$ cat src/rtl/gray_codec_seq.sv
// gray_codec_seq: handshaked Gray-code converter with a per-transaction mode.
//   Mode 0 converts binary to Gray in one cycle.
//   Mode 1 converts Gray to binary bit-serially. It resolves one bit per clock, from the MSB
//   down, which keeps the long XOR chain off the critical path.
//
// Ports:
//   clk        clock; all state updates on the rising edge
//   rst_n      synchronous active-low reset
//   in_valid   producer has a request
//   in_ready   block can accept a request (IDLE and not in reset)
//   in_mode    0 = binary-to-Gray, 1 = Gray-to-binary
//   in_data    value to convert
//   out_valid  result available (registered)
//   out_ready  consumer accepts result
//   out_data   converted value (registered)
//   out_mode   mode of the transaction that produced out_data (registered)
//   busy       high in any state other than IDLE
module gray_codec_seq #(
  parameter int unsigned WIDTH = 4
) (
  input  logic             clk,
  input  logic             rst_n,
  input  logic             in_valid,
  output logic             in_ready,
  input  logic             in_mode,
  input  logic [WIDTH-1:0] in_data,
  output logic             out_valid,
  input  logic             out_ready,
  output logic [WIDTH-1:0] out_data,
  output logic             out_mode,
  output logic             busy
);

  localparam int unsigned IdxW = $clog2(WIDTH);

  typedef enum logic [1:0] {
    StIdle,
    StConv,
    StHold
  } state_e;

  state_e            r_state, w_state_d;
  logic [WIDTH-1:0]  r_out_data, w_out_data_d;
  logic              r_out_valid, w_out_valid_d;
  logic              r_out_mode, w_out_mode_d;
  logic [WIDTH-1:0]  r_g, w_g_d;
  logic [IdxW-1:0]   r_idx, w_idx_d;

  logic              w_in_ready;
  logic              w_accept;
  logic [WIDTH-1:0]  w_shift;

  assign w_in_ready = (r_state == StIdle) && rst_n;
  assign w_accept   = in_valid && w_in_ready;
  // Bit i+1 of the partial result, aligned to position i.
  assign w_shift    = r_out_data >> 1;

  always_ff @(posedge clk) begin
    if (!rst_n) begin
      r_state     <= StIdle;
      r_out_data  <= '0;
      r_out_valid <= 1'b0;
      r_out_mode  <= 1'b0;
      r_g         <= '0;
      r_idx       <= '0;
    end else begin
      r_state     <= w_state_d;
      r_out_data  <= w_out_data_d;
      r_out_valid <= w_out_valid_d;
      r_out_mode  <= w_out_mode_d;
      r_g         <= w_g_d;
      r_idx       <= w_idx_d;
    end
  end

  always_comb begin
    w_state_d     = r_state;
    w_out_data_d  = r_out_data;
    w_out_valid_d = r_out_valid;
    w_out_mode_d  = r_out_mode;
    w_g_d         = r_g;
    w_idx_d       = r_idx;

    unique case (r_state)
      StIdle: begin
        if (w_accept) begin
          if (!in_mode) begin
            w_out_data_d  = in_data ^ (in_data >> 1);
            w_out_mode_d  = 1'b0;
            w_out_valid_d = 1'b1;
            w_state_d     = StHold;
          end else begin
            // The MSB of binary equals the MSB of Gray; lower bits are resolved in StConv.
            w_g_d                   = in_data;
            w_out_data_d            = '0;
            w_out_data_d[WIDTH-1]   = in_data[WIDTH-1];
            w_idx_d                 = IdxW'(WIDTH - 2);
            w_out_mode_d            = 1'b1;
            w_state_d               = StConv;
          end
        end
      end
      StConv: begin
        w_out_data_d[r_idx] = w_shift[r_idx] ^ r_g[r_idx];
        if (r_idx == '0) begin
          w_out_valid_d = 1'b1;
          w_state_d     = StHold;
        end else begin
          w_idx_d = r_idx - 1'b1;
        end
      end
      StHold: begin
        if (out_ready) begin
          w_out_valid_d = 1'b0;
          w_state_d     = StIdle;
        end
      end
      default: begin
        w_state_d = StIdle;
      end
    endcase
  end

  assign in_ready  = w_in_ready;
  assign busy      = (r_state != StIdle);
  assign out_valid = r_out_valid;
  assign out_data  = r_out_data;
  assign out_mode  = r_out_mode;

endmodule

$ cat config.mk
export PLATFORM = ihp-sg13g2
export DESIGN_NAME = gray_codec_seq
export DESIGN_NICKNAME = d
export VERILOG_FILES = /design/src/rtl/gray_codec_seq.sv
export SDC_FILE = /design/constraint.sdc
export NUM_CORES = 1
export LEC_CHECK = 0
export BUFFER_PORTS_ARGS = -buffer_cell sg13g2_buf_1
export CORE_AREA = 18 18 81 84
export CTS_BUF_LIST = sg13g2_buf_4
export DETAILED_ROUTE_END_ITERATION = 12
export DIE_AREA = 0 0 99 102
export GPL_TIMING_DRIVEN = 0
export PLACE_DENSITY = 0.65
export SETUP_SLACK_MARGIN = 0.5
export SYNTH_ARGS = -nofsm -noshare
export SYNTH_HDL_FRONTEND = slang
export SYNTH_SLANG_ARGS = --single-unit
export TNS_END_PERCENT = 50
$ cat constraint.sdc
create_clock -name clk -period 2.6 [get_ports clk]
set_clock_uncertainty 0.2 [all_clocks]
set_input_delay 0.13 -clock clk [delete_from_list [all_inputs] [get_ports clk]]
set_output_delay 0.13 -clock clk [all_outputs]
set_load 0.1 [all_outputs]
Word level (Yosys, flattened, before mapping):

Index checks and enable logic that the tools add are counted.

* multiplexer cells: 25
* $mul: 0
* reductions and logical operators: 14
* eq/ne operators: 8
* bitwise operators: 2
* magnitude comparators: 2
* divide/modulo/power cells: 0
* shift operators: 0
* add/subtract/negate cells: 1

Operators with widths (number)
* $mux 2: 7
* $ne 2x2->1 const B: 6
* $mux 1: 8
* $mux 4: 2
* $pmux 4 s2: 1
* $pmux 2 s3: 1
* $reduce_and 3->1: 2
* $reduce_and 5->1: 1
* $bmux 1 s2: 2
* $bwmux 4: 1
* $logic_not 2->1: 2
* $pmux 2 s2: 1
* $reduce_and 2->1: 2
* $reduce_and 4->1: 1
* $reduce_bool 2->1: 2
* $xor 4x3->4: 1
* $logic_and 1x1->1: 3
* $lt 2x3->1 const B: 1
* $pmux 1 s3: 1
* $reduce_bool 3->1: 1
* $demux 1 s2: 1
* $eq 2x1->1 const B: 1
* $eq 2x2->1 const B: 1
* $ge 2x1->1 const B: 1
* 2 further kinds: 2

* bits in latches: 0
* register bits after elaboration: 14
* input port bits: 9
* memories: 0
* RAM bits: 0
* memory bits (read-only): 0
* logic and storage cells: 58
* output and inout port bits: 8

Longest topological paths before layout:

Gate-level depths: netlist of the first run.

* word-level depth: 6
* depth in mapped cells: 6
* gate-level depth less buffers: 5

Least setup slack after synthesis of the first run:

Ideal clock, no wire load.

* kind: flip-flop to output port
* start: register r_state[0]
* end: output port in_ready
* required time: 2.270 ns
* path buffers: 0
* data arrival time: 1.307 ns
* path slack: 0.963 ns
* stages on the path, launching flop included: 4
* cells stage by stage: dfrbpq_1 -> nor2_2 -> inv_1 -> nor2_1

* cells in the longest elaborated chain, start to end: 2

RTL lines
* start, declared: RTL line 42 `state_e r_state, w_state_d;`
* start signal, assigned: RTL line 60 `r_state <= StIdle;`
* start signal, assigned: RTL line 67 `r_state <= w_state_d;`
* $logic_not 2->1: RTL line 53 `assign w_in_ready = (r_state == StIdle) && rst_n;`
* $logic_and 1x1->1: RTL line 53
* end, declared: RTL line 24 `output logic in_ready,`

No other way between the ends.

Final worst setup path of the first run:

* start: input port rst_n
* end: output port in_ready

* cells in the longest elaborated chain, start to end: 1

RTL lines
* start, declared: RTL line 22 `input logic rst_n,`
* $logic_and 1x1->1: RTL line 53

No other way between the ends.

==> flow_summary.yaml, run 1 <==
logic_synthesis:
  synth.distinct_cells: 25
  seq_area_frac_synth_pct: 47.7
  synth_top_area_share_pct: 47.7
  synthCells: 85
  synth_top_cell_by_area: "dfrbpq_1"
  avgSynthCellArea_um2: 16.9
  synth_seq_cells: 14
  yosys_warnings: 1
  syn_area_mm2: 0.00144
  synthTopCellsByArea: "dfrbpq_1 48%, mux2_1 10%, a21oi_1 3.8%"
place:
  pre_cts_slack_ns: 1.12
  place.port_buffers: 16
  hpwl_mm: 2.00
  routabilityCongestion: 0.491
global_route:
  grt_pass1_vias: 695
  grt.total_usage_pct: 3.79
  antenna_found_initial: 0
  grt-ovfl-total: 0
  grt_pass1_wl_mm: 4.06
  grt_max_degree: 9
sta:
  fmax_mhz: 553
  setup_viol: 0
  final_hold_viol_count: 0
  timing_worst_slew_pin_value_ns: 0.426
  fin_crit_sh_pct: 69.5
  slew_viol_final: 0
  drv_fanout: 0
  period_needed_ns: 1.81
  rsz0062_at_grt: "no"
  max_slew_margin_pct: 83.0
  setup_tns_ns: 0
  fin_ws_ns: 0.792
clocking:
  cts_max_level: 1
  post_cts_resized: 0
  clockRootBuffer: "buf_4"
  path_clk_slew_ns: 0.05
  clock-sinks: 14
  clk_latency_ns: 0.18
  cts_buffers: 3
  hold_buffers: 1
  cts_tree: "done"
  post-cts-setup-buffers: 0
  clock_path_buffers: 2
drt:
  drc: 0
  drtIter0Drc: 46
  avgRoutedWirePerCell_um: 20.2
  vias_per_cell: 5.51
  via_count: 667
  first_pass_iters: 4
  ant_nets: 0
  wl_mm: 2.44
setup_path:
  worstPathRequired_ns: 2.27
  path_class: "primary input to output pin"
  end_kind: "output pin"
  cp.arrival_ns: 1.48
  path_max_fanout: 8
  start_kind: "primary input"
layout:
  multiInputGateArea_um2: 684
  area_growth_pct: 20.3
  final_common_cell: "buf_1"
  drive_gt1_share_pct: 4.13
  final_cell_mix: "21 x buf_1, 14 x dfrbpq_1, 14 x tiehi"
  fillCellCount: 256
  final_nets: 132
  n_antenna_cell: 0
  seq_area_um2: 686
die:
  num_tap_cells: 0
  die_area_mm2: 0.0101
  start_util_pct: 35.9
  dieHeight_um: 102
  io_pins: 17
  die-width_um: 99
  coreArea_mm2: 0.00401
  row_count: 17
flow_run:
  drv_cap: 0
power:
  leakage_nw: 147
  power_density_mw_per_mm2: 269
  max-vdd-ir-drop_mv: 1.66
worst_hold_path:
  min_path_type: "primary input to flip-flop"
outcome:
  status: "finished clean"
worst max-delay path, stage by stage:
cell and delay [ns]:
dlygate4sd3_1 0.34, buf_1 0.10, buf_1 0.10, buf_1 0.18
inv_1 0.18, nor2_1 0.09, buf_1 0.35
stage by stage:
stage | cell area (um2) | cells | util (%) | hold slack (ns) | power, W
finish | 1730 | 121 | 43.2 | 0.0000619 | 0.000466
global route | 1730 | 121 | 43.2 | 0.00340 | 0.000486
CTS | 1730 | 121 | 43.2 | 0.000320 | 0.000471
detailed placement | 1670 | 117 | 41.7 | 0.0931 | 0.000382
global placement | 1650 | 114 | 41.1 | 0.0891 | 0.000380
floorplan | 1530 | 98 | - | 0.0477 | 0.000365
state kept, by name (all words and copies together) (netlist names):
| name | count |
|---|---|
| out_data | 4 |
| out_mode | 1 |
| out_valid | 1 |
| r_g | 4 |
| r_idx | 2 |
| r_state | 2 |
layout make-up:
| class | instances | area share [%] |
|---|---|---|
| Inverter | 6 | 1.89 |
| Timing Repair Buffer | 20 | 8.91 |
| Multi-Input combinational cell | 61 | 39.5 |
| Sequential cell | 14 | 39.6 |
| Tie cell | 14 | 5.87 |
| Clock buffer | 3 | 2.52 |
| Buffer | 3 | 1.68 |
metal layers:
| metal | global-route usage (%) | up-vias | wire length, um |
|---|---|---|---|
| Metal5 | 0 | - | 0 |
| Metal4 | 0 | 0 | 67 |
| Metal3 | 6.17 | 8 | 1110 |
| Metal2 | 9.26 | 291 | 1260 |
| Metal1 | - | 368 | - |
path summary, 6_finish.rpt:
kind              startpoint          to  slack [ns]  cells after the start
setup / recovery       rst_n    in_ready        0.79                      7
hold / removal     out_ready  r_state[1]     0.00006                      4
setup reg to reg  r_state[0]      r_g[1]        1.18                      6
hold reg to reg     out_mode    out_mode        0.10                      2
power breakdown:
group,total (W),switching (W),internal (W)
Combinational,0.0000716,0.0000503,0.0000213
Sequential,0.000307,0.00000431,0.000302
Clock,0.0000876,0.0000449,0.0000426
Total,0.000466,0.0000995,0.000366
synthesized netlist by cell type:
library cell / instances
nand3_1: 6
buf_4: 1
nand2_1: 5
nand4_1: 2
a221oi_1: 1
or2_1: 1
a22oi_1: 1
a21oi_1: 6
and3_1: 2
xor2_1: 2
buf_1: 2
mux2_1: 8
and2_1: 5
nor2b_1: 2
xnor2_1: 2
o21ai_1: 5
nand2b_1: 1
nor3_1: 5
nor2_2: 1
mux4_1: 1
dfrbpq_1: 14
nor2_1: 4
nand3b_1: 1
inv_1: 6
tiehi: 1
logic make-up after synthesis:
logic type / synth area share, %
simple gates: 22.1
flops: 47.7
compound gates: 8.70
mux: 12.7
buf+inv: 4.29
xor+xnor: 4.04
other cells: 0.504
(Power assumes the default switching activity.)
==> run 2, diff against run 1 <==
--- a/config.mk
+++ b/config.mk
@@ -11,7 +11,7 @@
 export DETAILED_ROUTE_END_ITERATION = 12
 export DIE_AREA = 0 0 99 102
 export GPL_TIMING_DRIVEN = 0
-export PLACE_DENSITY = 0.65
+export PLACE_DENSITY = 0.68
 export SETUP_SLACK_MARGIN = 0.5
 export SYNTH_ARGS = -nofsm -noshare
 export SYNTH_HDL_FRONTEND = slang
==> constraint.sdc (replaced) <==
create_clock -name clk -period 1.5 [get_ports clk]
set_clock_uncertainty 0.2 [all_clocks]
set_input_delay 0.075 -clock clk [delete_from_list [all_inputs] [get_ports clk]]
set_output_delay 0.075 -clock clk [all_outputs]
set_load 0.1 [all_outputs]
==> run 2 against run 1 <==
Compared with the run above: the flow now finishes with violations (hold timing); wire length grew 24%; cell area grew 22%; critical path type is now flip-flop to flip-flop; power up 84%; worst setup slack lost 0.52 ns; combinational power up 140%; utilization is 9.4 points higher; count of clock-buffer cells in the layout did not move; global-route usage up 0.51 points; hold slack worse by 0.011 ns; final cell count up 20%; highest routed layer unchanged.
==> flow_summary.yaml, run 2 (synthesis results as in run 1) <==
clocking:
  clockRootBuffer: "buf_4"
  cts_buffers: 3
  clock-sinks: 14
  clk_latency_ns: 0.18
  cts_tree: "done"
  cts_max_level: 1
  path_clk_slew_ns: 0.05
  clock_path_buffers: 2
sta:
  hold_ws_ns: -0.0109
  period_needed_ns: 1.23
  fin_crit_sh_pct: 81.9
  timing_worst_slew_pin_value_ns: 0.424
  setup_tns_ns: 0
  max_slew_margin_pct: 83.1
  fmax_mhz: 814
  setup_viol: 0
  final_hold_viol_count: 1
  rsz0062_at_grt: "yes"
  slew_viol_final: 0
  drv_fanout: 0
drt:
  wl_mm: 3.03
  first_pass_iters: 4
  ant_nets: 0
  via_count: 775
  drtIter0Drc: 64
  vias_per_cell: 5.34
  avgRoutedWirePerCell_um: 20.9
  drc: 0
layout:
  fillCellCount: 244
  post-route-util_pct: 52.5
  final_nets: 155
  final_cell_mix: "28 x buf_1, 14 x tiehi, 9 x dlygate4sd3_1"
  drive_gt1_share_pct: 19.3
  fin_area_mm2: 0.00211
  n_antenna_cell: 0
  final_common_cell: "buf_1"
  area_growth_pct: 46.4
flow_run:
  drv_cap: 0
global_route:
  antenna_found_initial: 0
  grt.total_usage_pct: 4.30
  grt-ovfl-total: 0
  grt_pass1_vias: 828
  grt_pass1_wl_mm: 4.81
  grt_max_degree: 9
power:
  p_seq_share_pct: 62.4
  total_power_w: 0.000855
  combPwrFrac_pct: 19.9
  leakage_nw: 129
  switchingPower_w: 0.000182
  max-vdd-ir-drop_mv: 3.55
  switching_share_pct: 21.3
  p_clk_share_pct: 17.7
  p_int_w: 0.000672
  power_density_mw_per_mm2: 406
die:
  die-width_um: 99
  row_count: 17
  die_area_mm2: 0.0101
  io_pins: 17
  num_tap_cells: 0
  dieHeight_um: 102
  start_util_pct: 35.9
  coreArea_mm2: 0.00401
place:
  place.port_buffers: 16
  placed_area_mm2: 0.00169
  routabilityCongestion: 0.516
  hpwl_mm: 2.10
worst_hold_path:
  min_path_type: "primary input to flip-flop"
setup_path:
  path_max_fanout: 4
  start_kind: "flip-flop"
  cp.arrival_ns: 1.07
  path_class: "flip-flop to flip-flop"
  end_kind: "flip-flop"
  worstPathRequired_ns: 1.34
outcome:
  failed_checks: "hold timing"
  status: "finished, violations left"
[run 2: cell types whose count changed in the layout (fill, tap and decap cells not counted), sizes merged]
cell,previous run,this run
dlygate4sd3,1,9
inv,6,7
buf,25,40
[run 2: area by class of cell]
cell class | instances | area (um2) | share of cell area, %
buffer | 3 | 39.9 | 1.89
clock buffer | 3 | 43.5 | 2.07
clock inverter | 1 | 5.44 | 0.258
inverter | 6 | 36.3 | 1.72
multi-input combinational | 61 | 719 | 34.1
sequential | 14 | 697 | 33.1
tie | 14 | 102 | 4.82
timing repair buffer | 43 | 464 | 22.0
[run 2: power groups by stage]
stage | sequential (W) | combinational (W) | clock [W]
floorplan | 0.000567 | 0.0000702 | 0
global placement | 0.000541 | 0.000121 | 0
detailed placement | 0.000542 | 0.000124 | 0
CTS | 0.000533 | 0.000154 | 0.000159
global route | 0.000534 | 0.000183 | 0.000170
finish | 0.000533 | 0.000170 | 0.000152
[run 2: metrics by stage]
| step | hold WS, ns | worst slack, ns | std cells |
|---|---|---|---|
| final | -0.0109 | 0.272 | 145 |
| after global placement | 0.0882 | 0.164 | 114 |
| after CTS | -0.0165 | 0.265 | 139 |
| after detailed placement | 0.102 | 0.116 | 117 |
| after global routing | 0.0110 | 0.189 | 145 |
| after floorplan | 0.000816 | 0.283 | 98 |
[run 2: critical path, stage by stage, from the launching register on]
cell and delay, ns:
dfrbpq_1 0.18, buf_2 0.08, buf_8 0.07, buf_1 0.09
mux4_1 0.14, xor2_1 0.12, buf_1 0.09, a221oi_1 0.13
[run 2: path summary, 6_finish.rpt]
path | startpoint | end | slack (ns) | cells past startpoint
hold / removal | in_data[1] | out_data[1] | -0.01 | 4
setup / recovery | r_idx[1] | out_data[1] | 0.27 | 7
setup reg to reg | r_idx[1] | out_data[1] | 0.27 | 7
hold reg to reg | out_valid | out_valid | 0.11 | 2
[run 2: repair_timing]
action / CTS / global route
gates resized for setup: 9 / 10
setup buffers: 9 / 6
hold buffers: 9 / 0
hold endpoints to repair: 9 / 0
pin swaps: 8 / 10
endpoints found under the setup margin: 21 / 22
[run 2: routing by layer]
layer	vias to the layer above	wire [um]	share of wire [%]	track usage (%)
Metal5	-	0	0	0
Metal4	0	199	6.6	0
Metal3	35	1200	39	6.65
Metal2	325	1640	54	11.0
Metal1	415	-	-	-
==> run 3, diff against run 2 <==
--- a/config.mk
+++ b/config.mk
@@ -11,7 +11,7 @@
 export DETAILED_ROUTE_END_ITERATION = 12
 export DIE_AREA = 0 0 99 102
 export GPL_TIMING_DRIVEN = 0
-export PLACE_DENSITY = 0.68
+export PLACE_DENSITY = 0.65
 export SETUP_SLACK_MARGIN = 0.5
 export SYNTH_ARGS = -nofsm -noshare
 export SYNTH_HDL_FRONTEND = slang
==> constraint.sdc (replaced) <==
create_clock -name clk -period 1.3 [get_ports clk]
set_clock_uncertainty 0.2 [all_clocks]
set_input_delay 0.065 -clock clk [delete_from_list [all_inputs] [get_ports clk]]
set_output_delay 0.065 -clock clk [all_outputs]
set_load 0.1 [all_outputs]
==> run 3 against run 2 <==
Compared with the run above: the run still ends with hold timing unresolved; worst setup slack worse by 0.21 ns; hold slack worse by 0.064 ns; non-clock buffer count decreased by 16; count of clock-buffer cells in the layout unchanged; sequential power is 15% higher; utilization decreased by 6.0 points; sequential share of layout area rose by 4.3 points; sequential cell count did not move; power rose by 13%; final cell count down 11%; die area stayed put; critical path depth down 1; critical path type unchanged; critical endpoint unchanged.
==> flow_summary.yaml, run 3 (synthesis results as in run 1) <==
outcome:
  status: "finished, violations left"
  failed_checks: "hold timing"
drt:
  vias_per_cell: 5.40
  via_count: 697
  ant_nets: 0
  drtIter0Drc: 68
  first_pass_iters: 4
  avgRoutedWirePerCell_um: 20.8
  wl_mm: 2.68
  drc: 0
power:
  total_power_w: 0.000963
  leakage_nw: 141
  power_density_mw_per_mm2: 516
  max-vdd-ir-drop_mv: 2.61
die:
  coreArea_mm2: 0.00401
  die_area_mm2: 0.0101
  row_count: 17
  num_tap_cells: 0
  start_util_pct: 35.9
  io_pins: 17
  dieHeight_um: 102
  die-width_um: 99
global_route:
  antenna_found_initial: 0
  grt.total_usage_pct: 4.05
  grt_max_degree: 9
  grt_pass1_vias: 735
  grt-ovfl-total: 0
  grt_pass1_wl_mm: 4.44
setup_path:
  r2r_cells: 6
  r2r_slack_ns: 0.06
  end_kind: "flip-flop"
  reg2reg_to: "out_data[1]"
  worstReg2RegStart: "r_idx[1]"
  cp.arrival_ns: 1.09
  path_max_fanout: 4
  path_class: "flip-flop to flip-flop"
  crit_chain: "buf_2, buf_8, mux2_1, a22oi_1, xor2_1, a221oi_1"
  start_kind: "flip-flop"
  worstPathRequired_ns: 1.15
  cpPeakStageDelay_ns: 0.21
  cp_slowest_cell: "xor2_1"
clocking:
  path_clk_slew_ns: 0.05
  clock_path_buffers: 2
  cts_buffers: 3
  clockRootBuffer: "buf_4"
  cts_max_level: 1
  clk_latency_ns: 0.18
  cts_tree: "done"
  clock-sinks: 14
layout:
  multiInputGateArea_um2: 700
  final_nets: 139
  final_common_cell: "buf_1"
  final_cell_mix: "22 x buf_1, 14 x tiehi, 8 x mux2_1, 8 x dfrbpq_1"
  fin_cells: 129
  n_antenna_cell: 0
  fillCellCount: 244
  fin_area_mm2: 0.00187
  drive_gt1_share_pct: 18.6
  area_growth_pct: 29.6
  seq_area_um2: 697
worst_hold_path:
  min_path_type: "primary input to flip-flop"
  min-delay-start: "out_ready"
  hold_end: "r_state[1]"
  min_path_cells: 4
sta:
  rsz0062_at_grt: "yes"
  max_slew_margin_pct: 83.2
  setup_tns_ns: 0
  final_hold_viol_count: 9
  fin_crit_sh_pct: 95.0
  drv_fanout: 0
  setup_viol: 0
  timing_worst_slew_pin_value_ns: 0.422
  period_needed_ns: 1.24
  hold_ws_ns: -0.0750
  fmax_mhz: 810
  slew_viol_final: 0
place:
  routabilityCongestion: 0.490
  placed_area_mm2: 0.00169
  placed_cells: 117
  hpwl_mm: 2.00
  place.port_buffers: 16
flow_run:
  drv_cap: 0
run 3: cell types whose count changed in the layout (fill, tap and decap cells not counted):
| cell | delta |
|---|---|
| nor3_2 | -1 |
| a21oi_1 | +2 |
| buf_1 | -6 |
| buf_8 | -2 |
| a21oi_2 | -2 |
| buf_4 | +1 |
| nor3_1 | +1 |
| dlygate4sd3_1 | -9 |
run 3: through the flow:
| step | hold slack (ns) | utilization (%) | setup WS (ns) |
|---|---|---|---|
| final | -0.0750 | 46.5 | 0.0650 |
| after CTS | -0.0843 | 45.9 | 0.0681 |
| after global routing | -0.0700 | 46.5 | 0.0122 |
| after global placement | 0.0885 | 41.5 | -0.0481 |
| after floorplan | -0.00918 | - | 0.0827 |
| after detailed placement | 0.0922 | 42.1 | -0.0630 |
run 3: what timing repair did:
item / CTS / global route
pin swaps: 9 / 2
resized for setup: 10 / 6
gates cloned: 0 / 0
hold endpoints to repair: 9 / 7
setup buffers: 7 / 1
endpoints found under the setup margin: 22 / 22
run 3: worst max-delay path: cells and delay by family, from the launching register on:
kind            cells  cell delay [ns]
compound gates      2             0.21
flops               1             0.18
xor+xnor            1             0.21
buf+inv             2             0.15
mux                 1             0.15
run 3: report_power, final:
part | switching, W | internal [W]
sequential | 0.00000837 | 0.000607
clock | 0.0000968 | 0.0000878
combinational | 0.000107 | 0.0000569
run 3: routing by layer:
layer	part of all wire, %	vias up	wire length [um]	track usage [%]
Metal3	42	13	1110	5.72
Metal5	0	-	0	0
Metal1	-	381	-	-
Metal4	3.1	0	82	0
Metal2	55	303	1480	11.0
run 3: worst max-delay path by stage:
stage | from | to | slack (ns) | cells past startpoint
6_report | r_idx[1] | out_data[1] | 0.06 | 6
5_1_grt | r_idx[1] | out_data[1] | 0.01 | 6
4_1_cts | r_idx[1] | out_data[1] | 0.07 | 6
3_5_place_dp | r_state[1] | r_g[2] | -0.06 | 6
3_3_place_gp | r_state[0] | r_g[1] | -0.05 | 6
2_1_floorplan | r_state[1] | r_g[3] | 0.08 | 6
run 3: final cells by class:
cell class	instances	share of cell area (%)
clock inverters	1	0.292
repair buffers	27	12.9
clock buffers	3	2.33
multi-input cells	61	37.5
tie cells	14	5.45
plain buffers	3	2.14
flip-flops and latches	14	37.4
inverters	6	1.95
